## config.mk

```make
export PLATFORM = asap7
export DESIGN_NAME = vga_timing_gen
export DESIGN_NICKNAME = d
export VERILOG_FILES = /design/src/rtl/vga_timing_gen.sv
export SDC_FILE = /design/constraint.sdc
export NUM_CORES = 1
export LEC_CHECK = 0
export BUFFER_PORTS_ARGS = -buffer_cell BUFx2_ASAP7_75t_R
export CAP_MARGIN = 30
export CORE_ASPECT_RATIO = 1.2
export CORE_MARGIN = 1
export CORE_UTILIZATION = 25
export CORNER = TC
export CTS_BUF_LIST = BUFx8_ASAP7_75t_R
export DETAILED_ROUTE_END_ITERATION = 12
export PLACE_DENSITY_LB_ADDON = 0.12
export SLEW_MARGIN = 20
export SYNTH_ARGS = -nofsm -noshare
export SYNTH_HDL_FRONTEND = slang
export SYNTH_SLANG_ARGS = --single-unit
export TNS_END_PERCENT = 30
```

## constraint.sdc

```tcl
# times in ps, capacitances in fF
create_clock -name clk_i -period 460 [get_ports clk_i]
set_clock_uncertainty 5 [all_clocks]
set_input_delay 46 -clock clk_i [delete_from_list [all_inputs] [get_ports clk_i]]
set_output_delay 46 -clock clk_i [all_outputs]
set_load 1 [all_outputs]
```

## src/rtl/vga_timing_gen.sv

```systemverilog
// Parametrised VGA raster timing generator: pixel-rate enable, x/y counters,
// programmable-polarity syncs, visible window and line/frame start strobes.
module vga_timing_gen #(
  parameter int unsigned H_ACTIVE = 640,
  parameter int unsigned H_FP     = 16,
  parameter int unsigned H_SYNC   = 96,
  parameter int unsigned H_BP     = 48,
  parameter int unsigned V_ACTIVE = 480,
  parameter int unsigned V_FP     = 11,
  parameter int unsigned V_SYNC   = 2,
  parameter int unsigned V_BP     = 32,
  parameter bit          H_POL    = 1'b0,
  parameter bit          V_POL    = 1'b0,
  parameter int unsigned CLK_DIV  = 4,
  parameter int unsigned CW       = 10
) (
  input  logic          clk_i,
  input  logic          rst_ni,
  input  logic          en_i,
  output logic          pix_en_o,
  output logic [CW-1:0] pos_x_o,
  output logic [CW-1:0] pos_y_o,
  output logic          h_sync_o,
  output logic          v_sync_o,
  output logic          video_on_o,
  output logic          line_start_o,
  output logic          frame_start_o
);

  localparam int unsigned H_TOTAL  = H_ACTIVE + H_FP + H_SYNC + H_BP;
  localparam int unsigned V_TOTAL  = V_ACTIVE + V_FP + V_SYNC + V_BP;
  localparam int unsigned HS_START = H_ACTIVE + H_FP;
  localparam int unsigned HS_END   = HS_START + H_SYNC;
  localparam int unsigned VS_START = V_ACTIVE + V_FP;
  localparam int unsigned VS_END   = VS_START + V_SYNC;
  localparam int unsigned DW       = (CLK_DIV > 1) ? $clog2(CLK_DIV) : 1;
  localparam logic [DW-1:0] DIV_LAST = DW'(CLK_DIV - 1);

  if (((H_TOTAL - 1) >> CW) != 0 || ((V_TOTAL - 1) >> CW) != 0) begin : g_bad_cw
    $error("vga_timing_gen: CW too small for H_TOTAL/V_TOTAL");
  end
  if (CLK_DIV < 1) begin : g_bad_div
    $error("vga_timing_gen: CLK_DIV must be >= 1");
  end
  if (H_FP == 0 || H_SYNC == 0 || H_BP == 0 ||
      V_FP == 0 || V_SYNC == 0 || V_BP == 0) begin : g_bad_porch
    $error("vga_timing_gen: porch and sync widths must be non-zero");
  end

  logic          run_q, run_d;
  logic [DW-1:0] div_q, div_d;
  logic [CW-1:0] x_q, x_d, y_q, y_d;
  logic          pix_en_q, pix_en_d;
  logic          h_sync_q, h_sync_d, v_sync_q, v_sync_d;
  logic          video_on_q, video_on_d;
  logic          line_start_q, line_start_d, frame_start_q, frame_start_d;

  // Next state; outputs are decoded from the next-state counters so they
  // line up with the pos_* values registered on the same edge.
  always_comb begin
    run_d         = en_i;
    div_d         = '0;
    x_d           = '0;
    y_d           = '0;
    pix_en_d      = 1'b0;
    h_sync_d      = ~H_POL;
    v_sync_d      = ~V_POL;
    video_on_d    = 1'b0;
    line_start_d  = 1'b0;
    frame_start_d = 1'b0;
    if (en_i) begin
      x_d = x_q;
      y_d = y_q;
      // First enabled edge restarts the divider at 0 rather than advancing it.
      if (run_q && div_q != DIV_LAST) begin
        div_d = div_q + DW'(1);
      end
      if (pix_en_q) begin
        if (x_q == CW'(H_TOTAL - 1)) begin
          x_d = '0;
          y_d = (y_q == CW'(V_TOTAL - 1)) ? '0 : y_q + CW'(1);
        end else begin
          x_d = x_q + CW'(1);
        end
      end
      pix_en_d      = (div_d == DIV_LAST);
      h_sync_d      = (x_d >= CW'(HS_START) && x_d < CW'(HS_END)) ? H_POL : ~H_POL;
      v_sync_d      = (y_d >= CW'(VS_START) && y_d < CW'(VS_END)) ? V_POL : ~V_POL;
      video_on_d    = (x_d < CW'(H_ACTIVE)) && (y_d < CW'(V_ACTIVE));
      line_start_d  = (x_d == '0);
      frame_start_d = (x_d == '0) && (y_d == '0);
    end
  end

  always_ff @(posedge clk_i or negedge rst_ni) begin
    if (!rst_ni) begin
      run_q         <= 1'b0;
      div_q         <= '0;
      x_q           <= '0;
      y_q           <= '0;
      pix_en_q      <= 1'b0;
      h_sync_q      <= ~H_POL;
      v_sync_q      <= ~V_POL;
      video_on_q    <= 1'b0;
      line_start_q  <= 1'b0;
      frame_start_q <= 1'b0;
    end else begin
      run_q         <= run_d;
      div_q         <= div_d;
      x_q           <= x_d;
      y_q           <= y_d;
      pix_en_q      <= pix_en_d;
      h_sync_q      <= h_sync_d;
      v_sync_q      <= v_sync_d;
      video_on_q    <= video_on_d;
      line_start_q  <= line_start_d;
      frame_start_q <= frame_start_d;
    end
  end

  assign pix_en_o      = pix_en_q;
  assign pos_x_o       = x_q;
  assign pos_y_o       = y_q;
  assign h_sync_o      = h_sync_q;
  assign v_sync_o      = v_sync_q;
  assign video_on_o    = video_on_q;
  assign line_start_o  = line_start_q;
  assign frame_start_o = frame_start_q;

endmodule
```

==> run metrics, run 1 <==
status=completed; DR WL M4=33 um; WS Path Type=flop to flop; WL M3=266 um; Worst-Skew Late Latency=47 ps; DR vias=1718; Final setup viols=0; Die ar.=143 um^2; slew margin rel.=58.4%; die height=12.9 um; die width=11.1 um; Max FO, Critical Path=7; Layout area overhead=25.3%; drt wl/cell=1.63 um; register area share after synthesis=44.2%; fmax=2.55 GHz; Post-CTS Setup Repair Bufs=0; Synth area leaders=DFFASRHQNx1, AND2x2, INVx1, XNOR2x2, OR4x1; top_reg_cell synth=DFFASRHQNx1; Critical Path End Type=flop; CTS clk-pin slew, worst paths=15 ps; WL M2=198 um; leading area contributor after synthesis=DFFASRHQNx1; Initial DRT Pass Iterations=3; Max-Cap Viols=0; Leakage=24.0 nW; Clock Path Buffers=2; Layout Nets=239; fin crit period=392 ps; gr usage total=4.65%; vias in the first global route=1659; final setup TNS=0 ps; Pint=0.0881 mW; Final Hold Viols=0; total CTS buffers=5; Yosys reg bits=29; Core ar.=98.0 um^2; clock sink total=29; via density per instance=5.42; first-pass GRT wire length=831 um; clock root buffer=BUFx8; Initial Util=25.4%; Post-CTS Resized=0; # DRC=0; Max VDD drop=1450 uV; most common library cell in the layout ignoring fill and taps=INVx1; GRT Residual Overflow=0; R2R setup slack=68 ps; Fin Hold WS=15.2 ps; required time worst endpoint=484 ps; part of the power in the clock network=53.7%; Period Utilization, post-route=85.2%; TritonCTS clock tree=done; yosys warns=1; H-tree level count=2; commonest cells after routing, fill and taps aside=INVx1, DFFASRHQNx1, TIEHIx1; RSZ-0062 raised after global routing=false; largest net degree at the start of global routing=30; Worst-Margin Slew=133 ps; initial drt markers=21; # IOs=29; Psw=0.0349 mW; Synth Cell Area=24.9 um^2; Switching Fraction=28.4%; Mapped Cells=177; FFs w/ async S/R, synth=100%; count of pins over their slew limit=0; Total Power=0.123 mW; Mean Syn Cell Area=0.140 um^2; placed insts=309; hpwl dp=394 um; hold-fix buffers at CTS=0; GPL Wtd Cong=0.534; row count=40; fin cells=317; Power Dens Cells=3950 nW/um^2; WP data arrival=416 ps; Port-buffer cells=28; CP Launch Type=flop; Reg power frac=38.6%; layout cell share with drive strength beyond 1=31.6%; total wire length=517 um; fill cell total of the finished layout=510; n_diodes=0; Hold Crit Class=input pin to async pin; Routed Antenna Nets=0; share of the synthesized area in the top cell type=44.2%; Comb pwr share=7.7%; synth unique cells=30
[through the flow]
stage / util (%) / instance area [um^2] / setup slack, ps
2_1_floorplan: - / 26.1 / 89.1
3_3_place_gp: 30.7 / 30.1 / 72.9
6_report: 31.8 / 31.1 / 67.9
4_1_cts: 31.8 / 31.1 / 68.0
3_5_place_dp: 30.7 / 30.1 / 68.2
5_1_grt: 31.8 / 31.1 / 58.7
[synthesized netlist by cell type (3+ instances only)]
master and n:
AND4x1 5, BUFx2 4, OR5x1 3, OA21x2 4, AND5x1 4, OA211x2 3, DFFASRHQNx1 29, AND2x2 16
INVx1 32, AND3x1 9, AO21x1 6, NOR2x1 9, OR2x2 5, NAND2x1 5, XNOR2x2 7, OR4x1 10
OR3x1 7
[power groups by stage]
stage / logic, mW / registers, mW / clock network (mW)
floorplan: 0.00643 / 0.0484 / 0
global placement: 0.00971 / 0.0484 / 0
detailed placement: 0.00967 / 0.0485 / 0
CTS: 0.00968 / 0.0474 / 0.0678
global route: 0.0104 / 0.0475 / 0.0704
finish: 0.00950 / 0.0474 / 0.0661
[final timing paths]
path | from | cells past startpoint | to
hold reg to reg | run_q$_DFF_PN0_ | 2 | div_q[1]$_DFF_PN0_
min in group clk_i | en_i | 1 | run_q$_DFF_PN0_
max in group asynchronous | rst_ni | 1 | h_sync_o$_DFF_PN1_
hold / removal | rst_ni | 1 | pos_y_o[6]$_DFF_PN0_
setup / recovery | pos_x_o[0]$_DFF_PN0_ | 6 | frame_start_o$_DFF_PN0_
setup reg to reg | pos_x_o[0]$_DFF_PN0_ | 6 | frame_start_o$_DFF_PN0_
[metal layers]
layer / GRT usage, % / vias up / share of wire, %
M1: - / 687 / -
M2: 9.72 / 957 / 38
M3: 9.54 / 55 / 51
M4: 1.72 / 19 / 6.4
M5: 1.73 / 0 / 3.5
M6: 0 / 0 / 0
M7: 0 / - / 0
[registers in the layout, summed over array words and instances, names as in the netlist]
register	count
frame_start_o	1
video_on_o	1
h_sync_o	1
pix_en_o	1
pos_x_o	10
line_start_o	1
div_q	2
pos_y_o	10
run_q	1
v_sync_o	1
[cell families (layout without fill, tap and decap cells)]
logic type	after synthesis	after routing	synth area share [%]
simple gates	78	78	30.6
buf+inv	37	69	7.39
flops	29	29	44.2
compound gates	22	22	11.1
xor+xnor	10	10	6.51
other cells	1	29	0.176
[critical path, stage by stage (launching register included)]
cell and delay [ps]:
DFFASRHQNx1 77, OR5x1 73, OR5x1 70, OR5x1 54, XNOR2x2 33, AND4x1 30
AND4x1 31
[final cells by class]
class                   count  area (um^2)  share of cell area (%)
repair buffers             29         2.13                    6.84
clock inverters             3        0.160                   0.515
multi-input cells         110         12.0                    38.5
clock buffers               5        0.875                    2.81
flip-flops and latches     29         11.0                    35.3
well taps                  80         2.33                    7.49
tie cells                  29         1.27                    4.07
inverters                  32         1.40                    4.49
Power figures use the tool's default switching activity.
==> inputs of run 2 (changes only) <==
ABC_AREA = 1   (was default)
PLACE_DENSITY_LB_ADDON = 0.1   (was 0.12)
==> run metrics, run 2 <==
status=completed; Pint=0.0867 mW; die width=12.2 um; initial drt markers=25; total wire length=645 um; Reg power frac=37.4%; clock sink total=29; Max FO, Critical Path=8; fmax=3.00 GHz; row count=45; most common library cell in the layout ignoring fill and taps=NOR2x1; share of the synthesized area in the top cell type=35.3%; Max VDD drop=1660 uV; Layout area overhead=20.8%; GPL Wtd Cong=0.540; synth unique cells=27; Layout Nets=291; vias in the first global route=1996; Die ar.=174 um^2; GRT Residual Overflow=0; die height=14.2 um; DR vias=1995; CP Launch Type=flop; Routed Antenna Nets=0; yosys warns=1; largest net degree at the start of global routing=30; slew margin rel.=56.3%; # IOs=29; clock root buffer=BUFx8; Power Dens Cells=3290 nW/um^2; Mapped Cells=229; drt wl/cell=1.70 um; via density per instance=5.26; register area share after synthesis=35.3%; Hold Crit Class=input pin to async pin; RSZ-0062 raised after global routing=false; Leakage=27.2 nW; Max-Cap Viols=0; Final Hold Viols=0; leading area contributor after synthesis=DFFASRHQNx1; Mean Syn Cell Area=0.136 um^2; fill cell total of the finished layout=652; hold-fix buffers at CTS=0; Synth top cells by count=NOR2x1, INVx1, DFFASRHQNx1; WS Path Type=flop to flop; Comb pwr share=6.3%; Core ar.=123 um^2; WP data arrival=355 ps; gr usage total=4.83%; Initial DRT Pass Iterations=3; Synth area leaders=DFFASRHQNx1, NOR2x1, AOI21x1, NAND3x1, NAND2x1; final setup TNS=0 ps; Yosys reg bits=29; Initial Util=25.3%; Worst-Margin Slew=140 ps; required time worst endpoint=483 ps; Final setup viols=0; Period Utilization, post-route=72.4%; Psw=0.0371 mW; commonest cells after routing, fill and taps aside=NOR2x1, INVx1, DFFASRHQNx1, TIEHIx1, BUFx2; H-tree level count=2; TritonCTS clock tree=done; # DRC=0; most numerous cell in the Yosys netlist=NOR2x1; FFs w/ async S/R, synth=100%; layout cell share with drive strength beyond 1=29.1%; Worst-Skew Late Latency=47 ps; Clock Path Buffers=2; hpwl dp=513 um; CTS clk-pin slew, worst paths=15 ps; Post-CTS Resized=0; first-pass GRT wire length=1020 um; count of pins over their slew limit=0; Switching Fraction=30.0%; part of the power in the clock network=56.3%; n_diodes=0; total CTS buffers=5; Core Util, Final=30.5%; Critical Path End Type=flop; Synth Cell Area=31.2 um^2; top_reg_cell synth=DFFASRHQNx1; Post-CTS Setup Repair Bufs=0; Port-buffer cells=28; fin crit period=333 ps
[run 2: cell count changes after synthesis, sizes merged, moves of 6 or more]
cell and change:
NAND3 +16, INV +10, OR4 -10, NOR2 +39, OR3 -6, AOI21 +18
XNOR2 -7, NAND2 +15, AND3 -6
[run 2: cells by family after synthesis]
family,count (synthesis),synth area share [%]
buffers and inverters,46,7.85
DFF,29,35.3
other,1,0.140
AOI/OAI and AO/OA,30,11.0
xor gates and xnor gates,7,3.60
and+or+nand+nor,116,42.2
[run 2: worst max-delay path: stages (launching register included)]
cell and delay (ps):
DFFASRHQNx1 97, NOR2x2 39, NAND3x2 36, NOR2x2 33, AOI21x1 20, NOR2x1 19
NAND2x1 20, NOR3x1 21, NAND3x1 20
[run 2: area by class of cell]
cell class	count	area, um^2	share of cell area [%]
clock buffer	5	0.875	2.32
clock inverter	3	0.204	0.542
inverter	42	1.97	5.22
multi-input combinational	153	17.7	47.0
sequential	29	11.0	29.2
tap	90	2.62	6.97
tie	29	1.27	3.37
timing repair buffer	28	2.04	5.42
[run 2: metrics by stage]
step / worst slack [ps] / cell area, um^2 / instances / hold slack [ps] / total power, mW
2_1_floorplan: 166 / 32.4 / 257 / 14.3 / 0.0524
3_3_place_gp: 125 / 36.6 / 371 / 63.1 / 0.0553
3_5_place_dp: 119 / 36.6 / 371 / 63.3 / 0.0553
4_1_cts: 124 / 37.7 / 379 / 18.1 / 0.126
5_1_grt: 108 / 37.7 / 379 / 18.8 / 0.129
6_report: 127 / 37.7 / 379 / 15.3 / 0.124
[run 2: power groups by stage]
stage	logic (mW)	clock network, mW	registers [mW]
after floorplan	0.00515	0	0.0472
after global placement	0.00798	0	0.0473
after detailed placement	0.00793	0	0.0474
after CTS	0.00795	0.0713	0.0463
after global routing	0.00856	0.0742	0.0463
final	0.00780	0.0698	0.0463
[run 2: final timing paths]
check | end | slack [ps] | depth (start not counted) | start
setup / recovery | v_sync_o$_DFF_PN1_ | 127 | 8 | pix_en_o$_DFF_PN0_
hold / removal | div_q[0]$_DFF_PN0_ | 15 | 1 | rst_ni
hold reg to reg | div_q[0]$_DFF_PN0_ | 63 | 2 | run_q$_DFF_PN0_
min in group clk_i | run_q$_DFF_PN0_ | 19 | 1 | en_i
setup reg to reg | v_sync_o$_DFF_PN1_ | 127 | 8 | pix_en_o$_DFF_PN0_
max in group asynchronous | v_sync_o$_DFF_PN1_ | 369 | 1 | rst_ni
[run 2: metal layers]
layer | wire length [um] | share of wire, % | global-route usage [%]
M2 | 247 | 38 | 9.71
M3 | 351 | 54 | 10.9
M4 | 29 | 4.5 | 1.40
M5 | 17 | 2.6 | 1.28
M6 | 0 | 0 | 0
M7 | 0 | 0 | 0
==> inputs of run 3 (changes only) <==
ABC_AREA = 0   (was 1)
clock period = 320 ps   (was 460 ps; I/O delays follow)
==> run metrics, run 3 (same netlist as run 1, synthesis figures left out) <==
status=finished, violations left; failing checks=negative setup slack; CP max stage delay=62 ps; hpwl dp=445 um; R2R setup slack=-17 ps; largest net degree at the start of global routing=30; Initial Util=25.4%; Critical Path End Type=flop; CP Launch Type=flop; Leakage=33.4 nW; Fin Hold WS=1.24 ps; drt wl/cell=1.58 um; layout cell share with drive strength beyond 1=43.1%; RSZ-0062 raised after global routing=true; Worst-Skew Late Latency=47 ps; final design area excluding fillers=35.4 um^2; first-pass GRT wire length=917 um; n_diodes=0; row count=40; via density per instance=5.39; Max VDD drop=1640 uV; GPL Wtd Cong=0.536; Worst-Margin Slew=132 ps; Routed Antenna Nets=0; # IOs=29; fill cell total of the finished layout=526; total wire length=570 um; fmax=2.96 GHz; count of pins over their slew limit=0; fin crit period=337 ps; worst setup margin=-17.4 ps; Place WS=-22.9 ps; GRT Residual Overflow=0; Clock Path Buffers=2; TritonCTS clock tree=done; Layout area overhead=42.5%; most common library cell in the layout ignoring fill and taps=BUFx3; Reg area=11.0 um^2; # DRC=0; Hold Crit Class=input pin to async pin; reg2reg end=v_sync_o$_DFF_PN1_; fin cells=361; Final Hold Viols=0; Initial DRT Pass Iterations=3; reg2reg start=pix_en_o$_DFF_PN0_; die height=12.9 um; Final setup viols=4; Port-buffer cells=28; Reg2Reg Depth=7; Max FO, Critical Path=5; Die ar.=143 um^2; Total Power=0.200 mW; required time worst endpoint=355 ps; Core ar.=98.0 um^2; Slowest cell on crit path=OR5x1; total CTS buffers=5; CTS clk-pin slew, worst paths=14 ps; initial drt markers=15; Max-Cap Viols=0; commonest cells after routing, fill and taps aside=BUFx3, INVx1, DFFASRHQNx1, TIEHIx1, BUFx2; gr usage total=5.20%; WP data arrival=373 ps; WP buf/inv=1; placed insts=351; cell family with most CP delay=simple AND/OR/NAND/NOR gates; clock sink total=29; area post-placement=33.8 um^2; Period Utilization, post-route=105%; WS Path Type=flop to flop; crit-path cells=OR5x1 > OR5x1 > BUFx3 > AND2x4 > OR3x1 > OR2x2 > OR4x1; slew margin rel.=58.7%; vias in the first global route=1839; clock root buffer=BUFx8; Layout Nets=283; DR vias=1946; H-tree level count=2; Power Dens Cells=5650 nW/um^2; die width=11.1 um; footprint of the multi-input gates=12.2 um^2; most frequent CP cell=OR5x1; Levels on crit path=7
[run 3: cell types whose count changed in the layout (fill, tap and decap cells not counted), sizes merged, moves of 5 or more]
| cell | change |
|---|---|
| AND3 | +6 |
| AND4 | +5 |
| OR3 | +6 |
| NAND2 | -15 |
| NOR2 | -39 |
| INV | -12 |
| OR4 | +10 |
| BUF | +47 |
| NAND3 | -16 |
| NOR3 | -5 |
| AOI21 | -18 |
| XNOR2 | +7 |
[run 3: cell type report]
class                   count  share of cell area, %
clock buffers               7                   3.46
clock inverters             1                  0.165
inverters                  32                   3.95
multi-input cells         110                   34.4
flip-flops and latches     29                   31.0
well taps                  80                   6.59
tie cells                  29                   3.58
repair buffers             73                   16.8
[run 3: metal layers]
layer  routed length (um)  GRT usage, %
M2                    236          11.1
M3                    288          10.7
M4                     21          1.55
M5                     24          2.05
M6                      0             0
M7                      0             0
[run 3: what timing repair did]
action / 4_1_cts / 5_1_grt
resized for setup: 0 / 2
pin swaps: 2 / 5
endpoints found under the hold margin: 1 / 0
endpoints found under the setup margin: 5 / 8
setup buffers: 1 / 0
hold buffers: 1 / 0
[run 3: per-stage QoR]
| step | TNS (ps) | utilization (%) |
|---|---|---|
| 2_1_floorplan | -171 | - |
| 3_3_place_gp | -57.1 | 34.5 |
| 3_5_place_dp | -63.3 | 34.5 |
| 4_1_cts | -47.7 | 36.0 |
| 5_1_grt | -96.3 | 36.1 |
| 6_report | -35.2 | 36.1 |
[run 3: how the worst max path moves through the flow]
stage | startpoint | end
floorplan | pix_en_o$_DFF_PN0_ | frame_start_o$_DFF_PN0_
global placement | pix_en_o$_DFF_PN0_ | frame_start_o$_DFF_PN0_
detailed placement | pix_en_o$_DFF_PN0_ | frame_start_o$_DFF_PN0_
CTS | pix_en_o$_DFF_PN0_ | v_sync_o$_DFF_PN1_
global route | pix_en_o$_DFF_PN0_ | v_sync_o$_DFF_PN1_
finish | pix_en_o$_DFF_PN0_ | v_sync_o$_DFF_PN1_
[run 3: report_power, final]
part	switching, mW	internal, mW
Combinational	0.00993	0.00576
Clock	0.0419	0.0746
Sequential	0.000847	0.0671
